===== config.mk =====
export PLATFORM = asap7
export DESIGN_NAME = mem_data_arbiter_flat
export DESIGN_NICKNAME = d
export VERILOG_FILES = /design/src/rtl/mem_data_arbiter_pkg.sv /design/src/rtl/mem_data_arbiter_if.sv /design/src/rtl/mem_data_arbiter_rr_arb2.sv /design/src/rtl/mem_data_arbiter.sv /design/src/flat_wrapper.sv
export SDC_FILE = /design/constraint.sdc
export NUM_CORES = 1
export LEC_CHECK = 0
export ABC_AREA = 1
export BUFFER_PORTS_ARGS = -buffer_cell BUFx2_ASAP7_75t_R
export CAP_MARGIN = 20
export CORE_UTILIZATION = 25
export CORNER = WC
export CTS_BUF_LIST = BUFx2_ASAP7_75t_R
export CTS_CLUSTER_DIAMETER = 40
export CTS_CLUSTER_SIZE = 25
export DETAILED_ROUTE_END_ITERATION = 7
export HOLD_SLACK_MARGIN = 8.0
export SLEW_MARGIN = 20
export SYNTH_ARGS = -nofsm -noshare
export SYNTH_HDL_FRONTEND = slang
export SYNTH_HIERARCHICAL = 1
export SYNTH_MINIMUM_KEEP_SIZE = 0
export SYNTH_SLANG_ARGS = --single-unit

===== constraint.sdc =====
# times in ps, capacitances in fF
create_clock -name clk -period 380 [get_ports clk]
set_input_delay 38 -clock clk [delete_from_list [all_inputs] [get_ports clk]]
set_output_delay 38 -clock clk [all_outputs]
set_load 0.5 [all_outputs]

===== src/rtl/mem_data_arbiter_pkg.sv =====
`default_nettype none
// ============================================================================
//  Module   : mem_pkg
//  Purpose  : Shared encodings for the data-side memory arbiter.
//  Revision : 1.0  initial release
// ============================================================================
package mem_pkg;

    localparam logic [1:0] OP_ILLEGAL = 2'd0;
    localparam logic [1:0] OP_RD1     = 2'd1;
    localparam logic [1:0] OP_RD2     = 2'd2;
    localparam logic [1:0] OP_WR      = 2'd3;

    localparam logic [1:0] MRD_NONE = 2'd0;
    localparam logic [1:0] MRD_ONE  = 2'd1;
    localparam logic [1:0] MRD_TWO  = 2'd2;

    localparam logic [1:0] ST_IDLE  = 2'd0;
    localparam logic [1:0] ST_ISSUE = 2'd1;
    localparam logic [1:0] ST_RESP  = 2'd2;

    localparam int unsigned DATA_LIMIT_DEFAULT = 32'd1048576;

    function automatic logic [1:0] mem_read_for(input logic [1:0] op);
        case (op)
            OP_RD1:  return MRD_ONE;
            OP_RD2:  return MRD_TWO;
            default: return MRD_NONE;
        endcase
    endfunction

endpackage
`default_nettype wire


===== src/rtl/mem_data_arbiter_if.sv =====
`default_nettype none
// ============================================================================
//  Module   : mem_data_arbiter_if
//  Purpose  : Requester handshakes plus the memory data-port bus.
//  Revision : 1.0  initial release
// ============================================================================
interface mem_data_arbiter_if #(
    parameter int AW = 32,
    parameter int DW = 32
);
    logic          r0_valid;
    logic          r0_ready;
    logic [1:0]    r0_op;
    logic [AW-1:0] r0_addr1;
    logic [AW-1:0] r0_addr2;
    logic [DW-1:0] r0_wdata;
    logic          r0_rsp_valid;
    logic [DW-1:0] r0_rsp_data1;
    logic [DW-1:0] r0_rsp_data2;
    logic          r0_rsp_err;

    logic          r1_valid;
    logic          r1_ready;
    logic [1:0]    r1_op;
    logic [AW-1:0] r1_addr1;
    logic [AW-1:0] r1_addr2;
    logic [DW-1:0] r1_wdata;
    logic          r1_rsp_valid;
    logic [DW-1:0] r1_rsp_data1;
    logic [DW-1:0] r1_rsp_data2;
    logic          r1_rsp_err;

    logic          mem_en;
    logic [1:0]    mem_read;
    logic          mem_write;
    logic [AW-1:0] mem_addr1;
    logic [AW-1:0] mem_addr2;
    logic [DW-1:0] mem_wdata;
    logic [DW-1:0] mem_data1;
    logic [DW-1:0] mem_data2;

    // slave: the arbiter itself; master: requesters and the memory around it
    modport slave (
        input  r0_valid, r0_op, r0_addr1, r0_addr2, r0_wdata,
        output r0_ready, r0_rsp_valid, r0_rsp_data1, r0_rsp_data2, r0_rsp_err,
        input  r1_valid, r1_op, r1_addr1, r1_addr2, r1_wdata,
        output r1_ready, r1_rsp_valid, r1_rsp_data1, r1_rsp_data2, r1_rsp_err,
        output mem_en, mem_read, mem_write, mem_addr1, mem_addr2, mem_wdata,
        input  mem_data1, mem_data2
    );

    modport master (
        output r0_valid, r0_op, r0_addr1, r0_addr2, r0_wdata,
        input  r0_ready, r0_rsp_valid, r0_rsp_data1, r0_rsp_data2, r0_rsp_err,
        output r1_valid, r1_op, r1_addr1, r1_addr2, r1_wdata,
        input  r1_ready, r1_rsp_valid, r1_rsp_data1, r1_rsp_data2, r1_rsp_err,
        input  mem_en, mem_read, mem_write, mem_addr1, mem_addr2, mem_wdata,
        output mem_data1, mem_data2
    );

endinterface
`default_nettype wire


===== src/rtl/mem_data_arbiter_rr_arb2.sv =====
`default_nettype none
// ============================================================================
//  Module   : rr_arb2
//  Purpose  : Two-way combinational round-robin pick; history lives in parent.
//  Revision : 1.0  initial release
// ============================================================================
module rr_arb2 (
    input  wire logic [1:0] req,
    input  wire logic       last_grant,
    output logic      [1:0] grant,
    output logic            grant_id
);

    always_comb begin
        grant_id = 1'b0;
        if (req == 2'b11) begin
            grant_id = ~last_grant;
        end else if (req[1]) begin
            grant_id = 1'b1;
        end
        grant = 2'b00;
        if (req != 2'b00) begin
            grant = grant_id ? 2'b10 : 2'b01;
        end
    end

endmodule
`default_nettype wire


===== src/rtl/mem_data_arbiter.sv =====
`default_nettype none
// ============================================================================
//  Module   : mem_data_arbiter
//  Purpose  : Round-robin share of the unified memory data port, one
//             transaction per three cycles, with data-region bound checking.
//  Revision : 1.0  initial release
// ============================================================================
module mem_data_arbiter
    import mem_pkg::*;
#(
    parameter int          AW         = 32,
    parameter int          DW         = 32,
    parameter int unsigned DATA_LIMIT = DATA_LIMIT_DEFAULT
) (
    input  wire logic          clk,
    input  wire logic          reset,
    mem_data_arbiter_if.slave  bus
);

    localparam logic [AW-1:0] c_limit = AW'(DATA_LIMIT);

    logic [1:0]    r_state;
    logic          r_last_grant;
    logic          r_id;
    logic [1:0]    r_op;
    logic [AW-1:0] r_addr1;
    logic [AW-1:0] r_addr2;
    logic [DW-1:0] r_wdata;
    logic          r_err;
    logic [1:0]    r_rsp_valid;
    logic [1:0]    r_rsp_err;
    logic [DW-1:0] r_rsp_data1 [2];
    logic [DW-1:0] r_rsp_data2 [2];

    logic [1:0]    w_req;
    logic [1:0]    w_grant;
    logic          w_grant_id;
    logic          w_idle;
    logic          w_issue;
    logic [1:0]    w_sel_op;
    logic [AW-1:0] w_sel_addr1;
    logic [AW-1:0] w_sel_addr2;
    logic [DW-1:0] w_sel_wdata;
    logic          w_sel_err;

    assign w_req = {bus.r1_valid, bus.r0_valid};

    rr_arb2 u_arb (
        .req        (w_req),
        .last_grant (r_last_grant),
        .grant      (w_grant),
        .grant_id   (w_grant_id)
    );

    assign w_idle       = (r_state == ST_IDLE);
    assign bus.r0_ready = w_idle & w_grant[0];
    assign bus.r1_ready = w_idle & w_grant[1];

    assign w_sel_op    = w_grant_id ? bus.r1_op    : bus.r0_op;
    assign w_sel_addr1 = w_grant_id ? bus.r1_addr1 : bus.r0_addr1;
    assign w_sel_addr2 = w_grant_id ? bus.r1_addr2 : bus.r0_addr2;
    assign w_sel_wdata = w_grant_id ? bus.r1_wdata : bus.r0_wdata;

    // Any error suppresses the memory strobes, which keeps the instruction region write-safe
    assign w_sel_err = (w_sel_op == OP_ILLEGAL) || (w_sel_addr1 >= c_limit) ||
                       ((w_sel_op == OP_RD2) && (w_sel_addr2 >= c_limit));

    always_ff @(posedge clk) begin
        if (reset) begin
            r_state      <= ST_IDLE;
            r_last_grant <= 1'b1;
            r_id         <= 1'b0;
            r_op         <= OP_ILLEGAL;
            r_addr1      <= '0;
            r_addr2      <= '0;
            r_wdata      <= '0;
            r_err        <= 1'b0;
            r_rsp_valid  <= 2'b00;
            r_rsp_err    <= 2'b00;
            r_rsp_data1  <= '{default: '0};
            r_rsp_data2  <= '{default: '0};
        end else begin
            r_rsp_valid <= 2'b00;
            case (r_state)
                ST_IDLE: begin
                    if (w_req != 2'b00) begin
                        r_id         <= w_grant_id;
                        r_last_grant <= w_grant_id;
                        r_op         <= w_sel_op;
                        r_addr1      <= w_sel_addr1;
                        r_addr2      <= w_sel_addr2;
                        r_wdata      <= w_sel_wdata;
                        r_err        <= w_sel_err;
                        r_state      <= ST_ISSUE;
                    end
                end
                ST_ISSUE: r_state <= ST_RESP;
                ST_RESP: begin
                    r_rsp_valid[r_id] <= 1'b1;
                    r_rsp_err[r_id]   <= r_err;
                    r_rsp_data1[r_id] <= (!r_err && (r_op == OP_RD1 || r_op == OP_RD2)) ?
                                         bus.mem_data1 : '0;
                    r_rsp_data2[r_id] <= (!r_err && r_op == OP_RD2) ? bus.mem_data2 : '0;
                    r_state           <= ST_IDLE;
                end
                default: r_state <= ST_IDLE;
            endcase
        end
    end

    assign w_issue       = (r_state == ST_ISSUE) && !r_err;
    assign bus.mem_en    = 1'b1;
    assign bus.mem_read  = w_issue ? mem_read_for(r_op) : MRD_NONE;
    assign bus.mem_write = w_issue && (r_op == OP_WR);
    assign bus.mem_addr1 = r_addr1;
    assign bus.mem_addr2 = r_addr2;
    assign bus.mem_wdata = r_wdata;

    assign bus.r0_rsp_valid = r_rsp_valid[0];
    assign bus.r0_rsp_err   = r_rsp_err[0];
    assign bus.r0_rsp_data1 = r_rsp_data1[0];
    assign bus.r0_rsp_data2 = r_rsp_data2[0];
    assign bus.r1_rsp_valid = r_rsp_valid[1];
    assign bus.r1_rsp_err   = r_rsp_err[1];
    assign bus.r1_rsp_data1 = r_rsp_data1[1];
    assign bus.r1_rsp_data2 = r_rsp_data2[1];

endmodule
`default_nettype wire


===== src/flat_wrapper.sv =====
// flat-port wrapper written by rule: the top's interface ports become plain ports
module mem_data_arbiter_flat import mem_pkg::*;
#(
    parameter int          AW         = 32,
    parameter int          DW         = 32,
    parameter int unsigned DATA_LIMIT = DATA_LIMIT_DEFAULT
)
  (clk, reset, bus_r0_valid, bus_r0_op, bus_r0_addr1, bus_r0_addr2, bus_r0_wdata, bus_r0_ready, bus_r0_rsp_valid, bus_r0_rsp_data1, bus_r0_rsp_data2, bus_r0_rsp_err, bus_r1_valid, bus_r1_op, bus_r1_addr1, bus_r1_addr2, bus_r1_wdata, bus_r1_ready, bus_r1_rsp_valid, bus_r1_rsp_data1, bus_r1_rsp_data2, bus_r1_rsp_err, bus_mem_en, bus_mem_read, bus_mem_write, bus_mem_addr1, bus_mem_addr2, bus_mem_wdata, bus_mem_data1, bus_mem_data2);
  mem_data_arbiter_if #(.AW(AW), .DW(DW)) bus_i ();
  input  wire logic clk;
  input  wire logic reset;
  input wire logic [$bits(bus_i.r0_valid)-1:0] bus_r0_valid;
  input wire logic [$bits(bus_i.r0_op)-1:0] bus_r0_op;
  input wire logic [$bits(bus_i.r0_addr1)-1:0] bus_r0_addr1;
  input wire logic [$bits(bus_i.r0_addr2)-1:0] bus_r0_addr2;
  input wire logic [$bits(bus_i.r0_wdata)-1:0] bus_r0_wdata;
  output wire logic [$bits(bus_i.r0_ready)-1:0] bus_r0_ready;
  output wire logic [$bits(bus_i.r0_rsp_valid)-1:0] bus_r0_rsp_valid;
  output wire logic [$bits(bus_i.r0_rsp_data1)-1:0] bus_r0_rsp_data1;
  output wire logic [$bits(bus_i.r0_rsp_data2)-1:0] bus_r0_rsp_data2;
  output wire logic [$bits(bus_i.r0_rsp_err)-1:0] bus_r0_rsp_err;
  input wire logic [$bits(bus_i.r1_valid)-1:0] bus_r1_valid;
  input wire logic [$bits(bus_i.r1_op)-1:0] bus_r1_op;
  input wire logic [$bits(bus_i.r1_addr1)-1:0] bus_r1_addr1;
  input wire logic [$bits(bus_i.r1_addr2)-1:0] bus_r1_addr2;
  input wire logic [$bits(bus_i.r1_wdata)-1:0] bus_r1_wdata;
  output wire logic [$bits(bus_i.r1_ready)-1:0] bus_r1_ready;
  output wire logic [$bits(bus_i.r1_rsp_valid)-1:0] bus_r1_rsp_valid;
  output wire logic [$bits(bus_i.r1_rsp_data1)-1:0] bus_r1_rsp_data1;
  output wire logic [$bits(bus_i.r1_rsp_data2)-1:0] bus_r1_rsp_data2;
  output wire logic [$bits(bus_i.r1_rsp_err)-1:0] bus_r1_rsp_err;
  output wire logic [$bits(bus_i.mem_en)-1:0] bus_mem_en;
  output wire logic [$bits(bus_i.mem_read)-1:0] bus_mem_read;
  output wire logic [$bits(bus_i.mem_write)-1:0] bus_mem_write;
  output wire logic [$bits(bus_i.mem_addr1)-1:0] bus_mem_addr1;
  output wire logic [$bits(bus_i.mem_addr2)-1:0] bus_mem_addr2;
  output wire logic [$bits(bus_i.mem_wdata)-1:0] bus_mem_wdata;
  input wire logic [$bits(bus_i.mem_data1)-1:0] bus_mem_data1;
  input wire logic [$bits(bus_i.mem_data2)-1:0] bus_mem_data2;
  assign bus_i.r0_valid = bus_r0_valid;
  assign bus_i.r0_op = bus_r0_op;
  assign bus_i.r0_addr1 = bus_r0_addr1;
  assign bus_i.r0_addr2 = bus_r0_addr2;
  assign bus_i.r0_wdata = bus_r0_wdata;
  assign bus_r0_ready = bus_i.r0_ready;
  assign bus_r0_rsp_valid = bus_i.r0_rsp_valid;
  assign bus_r0_rsp_data1 = bus_i.r0_rsp_data1;
  assign bus_r0_rsp_data2 = bus_i.r0_rsp_data2;
  assign bus_r0_rsp_err = bus_i.r0_rsp_err;
  assign bus_i.r1_valid = bus_r1_valid;
  assign bus_i.r1_op = bus_r1_op;
  assign bus_i.r1_addr1 = bus_r1_addr1;
  assign bus_i.r1_addr2 = bus_r1_addr2;
  assign bus_i.r1_wdata = bus_r1_wdata;
  assign bus_r1_ready = bus_i.r1_ready;
  assign bus_r1_rsp_valid = bus_i.r1_rsp_valid;
  assign bus_r1_rsp_data1 = bus_i.r1_rsp_data1;
  assign bus_r1_rsp_data2 = bus_i.r1_rsp_data2;
  assign bus_r1_rsp_err = bus_i.r1_rsp_err;
  assign bus_mem_en = bus_i.mem_en;
  assign bus_mem_read = bus_i.mem_read;
  assign bus_mem_write = bus_i.mem_write;
  assign bus_mem_addr1 = bus_i.mem_addr1;
  assign bus_mem_addr2 = bus_i.mem_addr2;
  assign bus_mem_wdata = bus_i.mem_wdata;
  assign bus_i.mem_data1 = bus_mem_data1;
  assign bus_i.mem_data2 = bus_mem_data2;
  mem_data_arbiter #(.AW(AW), .DW(DW), .DATA_LIMIT(DATA_LIMIT)) u_core (.clk(clk), .reset(reset), .bus(bus_i));
endmodule

==> results.json, run 1 <==
{
  "rrSetupSlack_ps": -60,
  "setup_ws_ps": -87.9,
  "synth_warnings": 34,
  "cts-root-buf": "BUFx2",
  "r2r_end": "u_core/bus.mem_addr2[1]$_SDFFE_PP0P_",
  "antennaDiodeCount": 0,
  "drt_iter0_drc": 319,
  "nets": 3317,
  "wl_per_cell_um": 2.46,
  "synth_nets": 1630,
  "rsz0062_at_grt": "true",
  "final_cell_mix": "BUFx2, INVx1, DFFHQNx1",
  "finalHoldViolCount": 40,
  "end_kind": "output pin",
  "design_area_um2": 321,
  "synth_adder_area_share": 0,
  "tightest_slew_ps": 284,
  "firstDrtPassIters": 4,
  "via_per_inst": 6.27,
  "dieArea_um2": 764,
  "die_height_um": 27.6,
  "p_per_area_mw_per_mm2": 4730,
  "gp_congestion": 0.569,
  "grt_pass1_vias": 15200,
  "total_power_w": 0.00152,
  "max_stage_delay_ps": 112,
  "hp-class": "in2reg",
  "cp_cell_sequence": "INVx2, AND3x2, BUFx6f, AND3x1, BUFx3",
  "layout_min_cycle_time_ps": 468,
  "ant_nets": 0,
  "grtUsageTotal": 0.0854,
  "layout_commonest_cell": "BUFx2",
  "drc_errors": 0,
  "highest_layer": "M5",
  "crit_buf_inv": 3,
  "r2r_cells": 10,
  "clockBufferDepth": 3,
  "drv_slew": 0,
  "die_width_um": 27.6,
  "placedCellCount": 2065,
  "grt_pass1_wl_um": 8390,
  "clk_pin_slew_ps": 129,
  "fin_skew_ps": 27.4,
  "layout-drive-gt1-share": 0.690,
  "grt_max_degree": 85,
  "violations": "hold timing, setup timing",
  "wl_m2_um": 2560,
  "async_reset_ff_frac": 0,
  "htree_levels": 1,
  "synth_cell_types": 24,
  "clkSinkCount": 235,
  "crit_family": "flip-flops",
  "startpoint_type": "flop",
  "crit_path_start": "u_core/r_op[1]$_SDFFE_PP0P_",
  "dr_wl_m4_um": 1050,
  "cts_tree": "done",
  "place_hpwl_um": 3920,
  "clock_latency_ps": 163,
  "slowest_stage": "DFFHQNx1",
  "fin_setup_tns_ps": -4709,
  "wl_um": 8090,
  "synth-xor-area-share": 0,
  "path_max_fanout": 2,
  "core-area_um2": 650,
  "maxSlewHeadroom": 0.113,
  "reg2reg_from": "u_core/r_last_grant$_SDFFE_PP1P_",
  "via_count": 20600,
  "final_cells": 3288,
  "syn_inst": 1366,
  "grt_overflow": 0,
  "ir_drop_v": 0.00204,
  "worstPathRequired_ps": 342,
  "synth_comb_area_leader": "compound AO/OA/AOI/OAI gates",
  "path_class": "reg2out",
  "ys_ff_latch": 235,
  "row_count": 94,
  "synth_compound_gate_area_share": 0.338,
  "start_util": 0.253,
  "dpl_cell_area_um2": 205,
  "wl_m3_um": 4080,
  "port-buffer-count": 496,
  "pin_count": 498,
  "ys_seq_area_frac": 0.417,
  "synthSimpleGateAreaFrac": 0.116,
  "setup_viol_count_final": 173,
  "fin_crit_sh": 1.23,
  "power.leakage_nw": 4910,
  "endpoint": "bus_mem_read[1]",
  "synthesis.area_um2": 164,
  "outcome": "finished, violations left",
  "cp.arrival_ps": 430,
  "cts_buffers": 13,
  "syn_to_final_growth_pct": 95.4,
  "cp.depth": 5,
  "maxCapViolCount": 0,
  "ys.flop_type": "DFFHQNx1",
  "hold_ws_ps": -15.4,
  "avgSynthCellArea_um2": 0.120,
  "max_freq_ghz": 2.14
}
==> cell families after synthesis <==
kind of cell           count (synthesis)
buffers and inverters                363
other                                  1
flip-flops                           235
AO/OA/AOI/OAI                        553
AND/OR/NAND/NOR                      214
==> worst min path at each step <==
stage	startpoint	end	slack (ps)	cells after the start
detailed placement	u_core/bus.mem_addr2[23]$_SDFFE_PP0P_	u_core/bus.mem_addr2[23]$_SDFFE_PP0P_	78	1
floorplan	bus_mem_data2[0]	u_core/bus.r0_rsp_data2[0]$_SDFFE_PP0P_	57	2
global placement	u_core/bus.mem_addr1[25]$_SDFFE_PP0P_	u_core/bus.mem_addr1[25]$_SDFFE_PP0P_	78	1
global route	bus_r0_addr2[6]	u_core/bus.mem_addr2[6]$_SDFFE_PP0P_	-37	5
finish	bus_r0_addr2[6]	u_core/bus.mem_addr2[6]$_SDFFE_PP0P_	-15	5
CTS	bus_r0_wdata[12]	u_core/bus.mem_wdata[12]$_SDFFE_PP0P_	-96	3
==> per-layer routing <==
| layer | vias up | track usage |
|---|---|---|
| M1 | 7676 | - |
| M2 | 10600 | 0.179 |
| M3 | 1942 | 0.171 |
| M4 | 345 | 0.0505 |
| M5 | 0 | 0.0176 |
| M6 | 0 | 0 |
| M7 | - | 0 |
==> metrics by stage <==
step | setup slack [ps] | hold WS, ps | utilization
2_1_floorplan | 3.32 | 57.5 | -
4_1_cts | -102 | -95.7 | 0.371
3_3_place_gp | -37.0 | 78.4 | 0.316
5_1_grt | -125 | -36.5 | 0.494
6_report | -87.9 | -15.4 | 0.494
3_5_place_dp | -38.1 | 78.3 | 0.316
==> tightest hold or removal path, stage by stage <==
cell	delay [ps]
BUFx2	24
BUFx2	27
BUFx2	26
AO21x1	28
OA21x2	34
==> layout make-up <==
| class | count | area, µm² |
|---|---|---|
| Fill cell | 2461 | 329 |
| Timing Repair Buffer | 1777 | 153 |
| Multi-Input combinational cell | 767 | 79.2 |
| Sequential cell | 235 | 68.5 |
| Inverter | 255 | 11.8 |
| Tap cell | 236 | 6.88 |
| Clock buffer | 13 | 0.948 |
| Timing Repair inverter | 3 | 0.437 |
| Clock inverter | 1 | 0.379 |
| Tie cell | 1 | 0.0437 |
==> sequential cells by signal (all words and copies together), names as in the netlist <==
| name | cells |
|---|---|
| u_core/bus.mem_addr1 | 32 |
| u_core/bus.mem_addr2 | 32 |
| u_core/bus.mem_wdata | 32 |
| u_core/bus.r0_rsp_data1 | 32 |
| u_core/bus.r0_rsp_data2 | 32 |
| u_core/bus.r1_rsp_data1 | 32 |
| u_core/bus.r1_rsp_data2 | 32 |
| u_core/r_op | 2 |
| u_core/r_rsp_err | 2 |
| u_core/r_rsp_valid | 2 |
| u_core/r_state | 2 |
| u_core/r_err | 1 |
| u_core/r_id | 1 |
| u_core/r_last_grant | 1 |
==> Yosys cell counts (all sizes together), types with 2 or more instances <==
master / instances / share of area
DFFHQN: 235 / 0.42
INV: 255 / 0.069
AND3: 9 / 0.0048
AO21: 223 / 0.12
OA211: 2 / 0.0014
NAND2: 96 / 0.051
NOR3: 3 / 0.0029
AOI21: 155 / 0.11
NOR2: 8 / 0.0043
OR2: 5 / 0.0027
OAI21: 7 / 0.0050
AND2: 90 / 0.048
BUF: 108 / 0.060
OA21: 166 / 0.10
==> power by group <==
part           leakage, nW  total, W  switching (W)  internal [W]
Sequential             631  0.000659      0.0000181      0.000641
Clock                 16.5  0.000210       0.000179     0.0000315
Combinational         4270  0.000647       0.000260      0.000383
Total                 4910   0.00152       0.000457       0.00106
==> repair_timing <==
action,4_1_cts,5_1_grt
gates resized for setup,71,567
cloned,5,53
setup endpoints to repair,169,449
setup buffers,12,174
endpoints found under the hold margin,233,177
hold buffers,420,549
pin swaps,9,114
(Power assumes the default switching activity.)
==> run 2, diff against run 1 <==
==> constraint.sdc (replaced) <==
# times in ps, capacitances in fF
create_clock -name clk -period 380 [get_ports clk]
set_input_delay 57 -clock clk [delete_from_list [all_inputs] [get_ports clk]]
set_output_delay 57 -clock clk [all_outputs]
set_load 0.5 [all_outputs]
==> run 2 against run 1 <==
  * The run ends with setup timing unresolved
  * Global-route usage grew 0.10 points
  * Critical endpoint is now bus_r1_ready
  * Critical path type unchanged
  * Register-to-register slack lost 44 ps
  * Non-clock buffer count shrank 249
  * Via count shrank 10%
  * Flip-flop and latch count is the same
  * Routed wire length shrank 16%
  * Critical path depth grew 1
  * Largest power group unchanged
  * Design area shrank 13%
  * Combinational power shrank 23%
==> results.json, run 2 (synthesis results as in run 1) <==
{
  "maxCapViolCount": 0,
  "clockBufferDepth": 3,
  "nets": 3065,
  "final_cell_mix": "BUFx2, INVx1, DFFHQNx1",
  "pre_cts_slack_ps": -41.1,
  "layout_min_cycle_time_ps": 489,
  "startpoint_type": "flop",
  "gp_congestion": 0.569,
  "start_util": 0.253,
  "pwr-share-seq": 0.481,
  "ant_nets": 0,
  "drv_slew": 0,
  "max_stage_delay_ps": 107,
  "antennaDiodeCount": 0,
  "min_to": "u_core/bus.mem_addr2[18]$_SDFFE_PP0P_",
  "final_cells": 3037,
  "slowest_stage": "DFFHQNx1",
  "drc_errors": 0,
  "pwr-share-comb": 0.364,
  "grt_max_degree": 82,
  "hp-start": "bus_r1_addr2[18]",
  "post-route-util": 0.429,
  "clockPowerShare": 0.155,
  "place_hpwl_um": 3940,
  "via_count": 18500,
  "worstPathRequired_ps": 323,
  "reg2reg_from": "u_core/r_last_grant$_SDFFE_PP1P_",
  "fin_skew_ps": 24.8,
  "syn_to_final_growth_pct": 69.4,
  "r2r_end": "u_core/bus.mem_addr2[12]$_SDFFE_PP0P_",
  "clock_latency_ps": 166,
  "outcome": "finished, violations left",
  "fill_cells": 2668,
  "die_height_um": 27.6,
  "via_per_inst": 6.10,
  "grt_overflow": 0,
  "die_width_um": 27.6,
  "cts_tree": "done",
  "ir_drop_v": 0.00211,
  "pin_count": 498,
  "violations": "setup timing",
  "wl_per_cell_um": 2.23,
  "sw_frac_of_total": 0.300,
  "cp_cell_sequence": "INVx2, AOI21x1, BUFx10, BUFx6f, AND3x1, BUFx3",
  "path_class": "reg2out",
  "grt_pass1_vias": 15400,
  "clk_pin_slew_ps": 136,
  "drt_iter0_drc": 300,
  "hold_depth": 6,
  "clkSinkCount": 235,
  "cp.depth": 6,
  "port-buffer-count": 496,
  "tightest_slew_ps": 194,
  "cts-root-buf": "BUFx2",
  "maxSlewHeadroom": 0.392,
  "crit_buf_inv": 4,
  "cp.arrival_ps": 432,
  "grt_pass1_wl_um": 8450,
  "p_int_w": 0.000955,
  "htree_levels": 1,
  "setup_viol_count_final": 292,
  "switching_power_w": 0.000412,
  "layout_commonest_cell": "BUFx2",
  "dieArea_um2": 764,
  "firstDrtPassIters": 7,
  "power.leakage_nw": 3710,
  "p_per_area_mw_per_mm2": 4920,
  "grtUsageTotal": 0.0864,
  "cts_buffers": 13,
  "hp-class": "in2reg",
  "rsz0062_at_grt": "true",
  "row_count": 94,
  "crit_family": "flip-flops",
  "fin_crit_sh": 1.29,
  "finalHoldViolCount": 0,
  "core-area_um2": 650,
  "placedCellCount": 2079,
  "end_kind": "output pin",
  "setup_ws_ps": -109,
  "wl_um": 6760,
  "max_freq_ghz": 2.04,
  "rrSetupSlack_ps": -104,
  "r2r_cells": 9,
  "path_max_fanout": 2,
  "layout-drive-gt1-share": 0.652
}
[run 2: worst max-delay path by stage]
| stage | startpoint | end | slack (ps) |
|---|---|---|---|
| final | u_core/r_last_grant$_SDFFE_PP1P_ | bus_r1_ready | -109 |
| after detailed placement | u_core/r_last_grant$_SDFFE_PP1P_ | u_core/bus.mem_addr1[0]$_SDFFE_PP0P_ | -41 |
| after global routing | u_core/r_last_grant$_SDFFE_PP1P_ | bus_r1_ready | -150 |
| after global placement | u_core/r_last_grant$_SDFFE_PP1P_ | u_core/bus.mem_addr1[15]$_SDFFE_PP0P_ | -35 |
| after CTS | u_core/r_last_grant$_SDFFE_PP1P_ | bus_r1_ready | -126 |
| after floorplan | u_core/r_last_grant$_SDFFE_PP1P_ | u_core/r_err$_SDFFE_PP0P_ | 3 |
[run 2: power by group through the flow]
stage | Sequential, W | Combinational, W | Clock [W]
2_1_floorplan | 0.000673 | 0.000226 | 0
3_3_place_gp | 0.000675 | 0.000348 | 0
3_5_place_dp | 0.000675 | 0.000349 | 0
4_1_cts | 0.000659 | 0.000415 | 0.000219
5_1_grt | 0.000664 | 0.000520 | 0.000235
6_report | 0.000660 | 0.000499 | 0.000212
[run 2: final cells by class]
cell class                 count  area (µm²)  share of cell area
clock buffer                  13       0.948             0.00340
tap                          236        6.88              0.0247
clock inverter                 2       0.437             0.00157
tie                            1      0.0437            0.000157
timing repair buffer        1528         115               0.414
multi-input combinational    767        74.7               0.268
sequential                   235        68.5               0.246
inverter                     255        11.6              0.0417
[run 2: worst reg2reg max path, stage by stage, from the launching register on]
cell      delay (ps)
DFFHQNx1         107
INVx2             18
AOI21x1           25
BUFx10            36
BUFx3             52
BUFx2             57
BUFx3             51
AND2x2            45
AO21x1            25
OA21x2            33
[run 2: layer usage]
| metal | wire [µm] | vias up | global-route usage |
|---|---|---|---|
| M1 | - | 7173 | - |
| M2 | 2270 | 9459 | 0.184 |
| M3 | 3250 | 1610 | 0.174 |
| M4 | 939 | 269 | 0.0457 |
| M5 | 298 | 6 | 0.0178 |
| M6 | 2 | 0 | 0 |
| M7 | 0 | - | 0 |
[run 2: repair_timing]
item	CTS	global route
hold buffers	422	508
setup buffers	10	2
pin swaps	2	0
gates cloned	1	0
setup endpoints to repair	370	443
resized for setup	73	34
hold endpoints to repair	234	155
[run 2: through the flow]
| stage | TNS (ps) | instance area (µm²) | hold slack [ps] | total power, W |
|---|---|---|---|---|
| 3_3_place_gp | -2079 | 206 | 79.2 | 0.00102 |
| 2_1_floorplan | 0 | 164 | 75.6 | 0.000899 |
| 4_1_cts | -10677 | 241 | -75.7 | 0.00129 |
| 3_5_place_dp | -2564 | 206 | 78.7 | 0.00102 |
| 6_report | -8978 | 278 | 4.23 | 0.00137 |
| 5_1_grt | -20141 | 278 | -23.5 | 0.00142 |
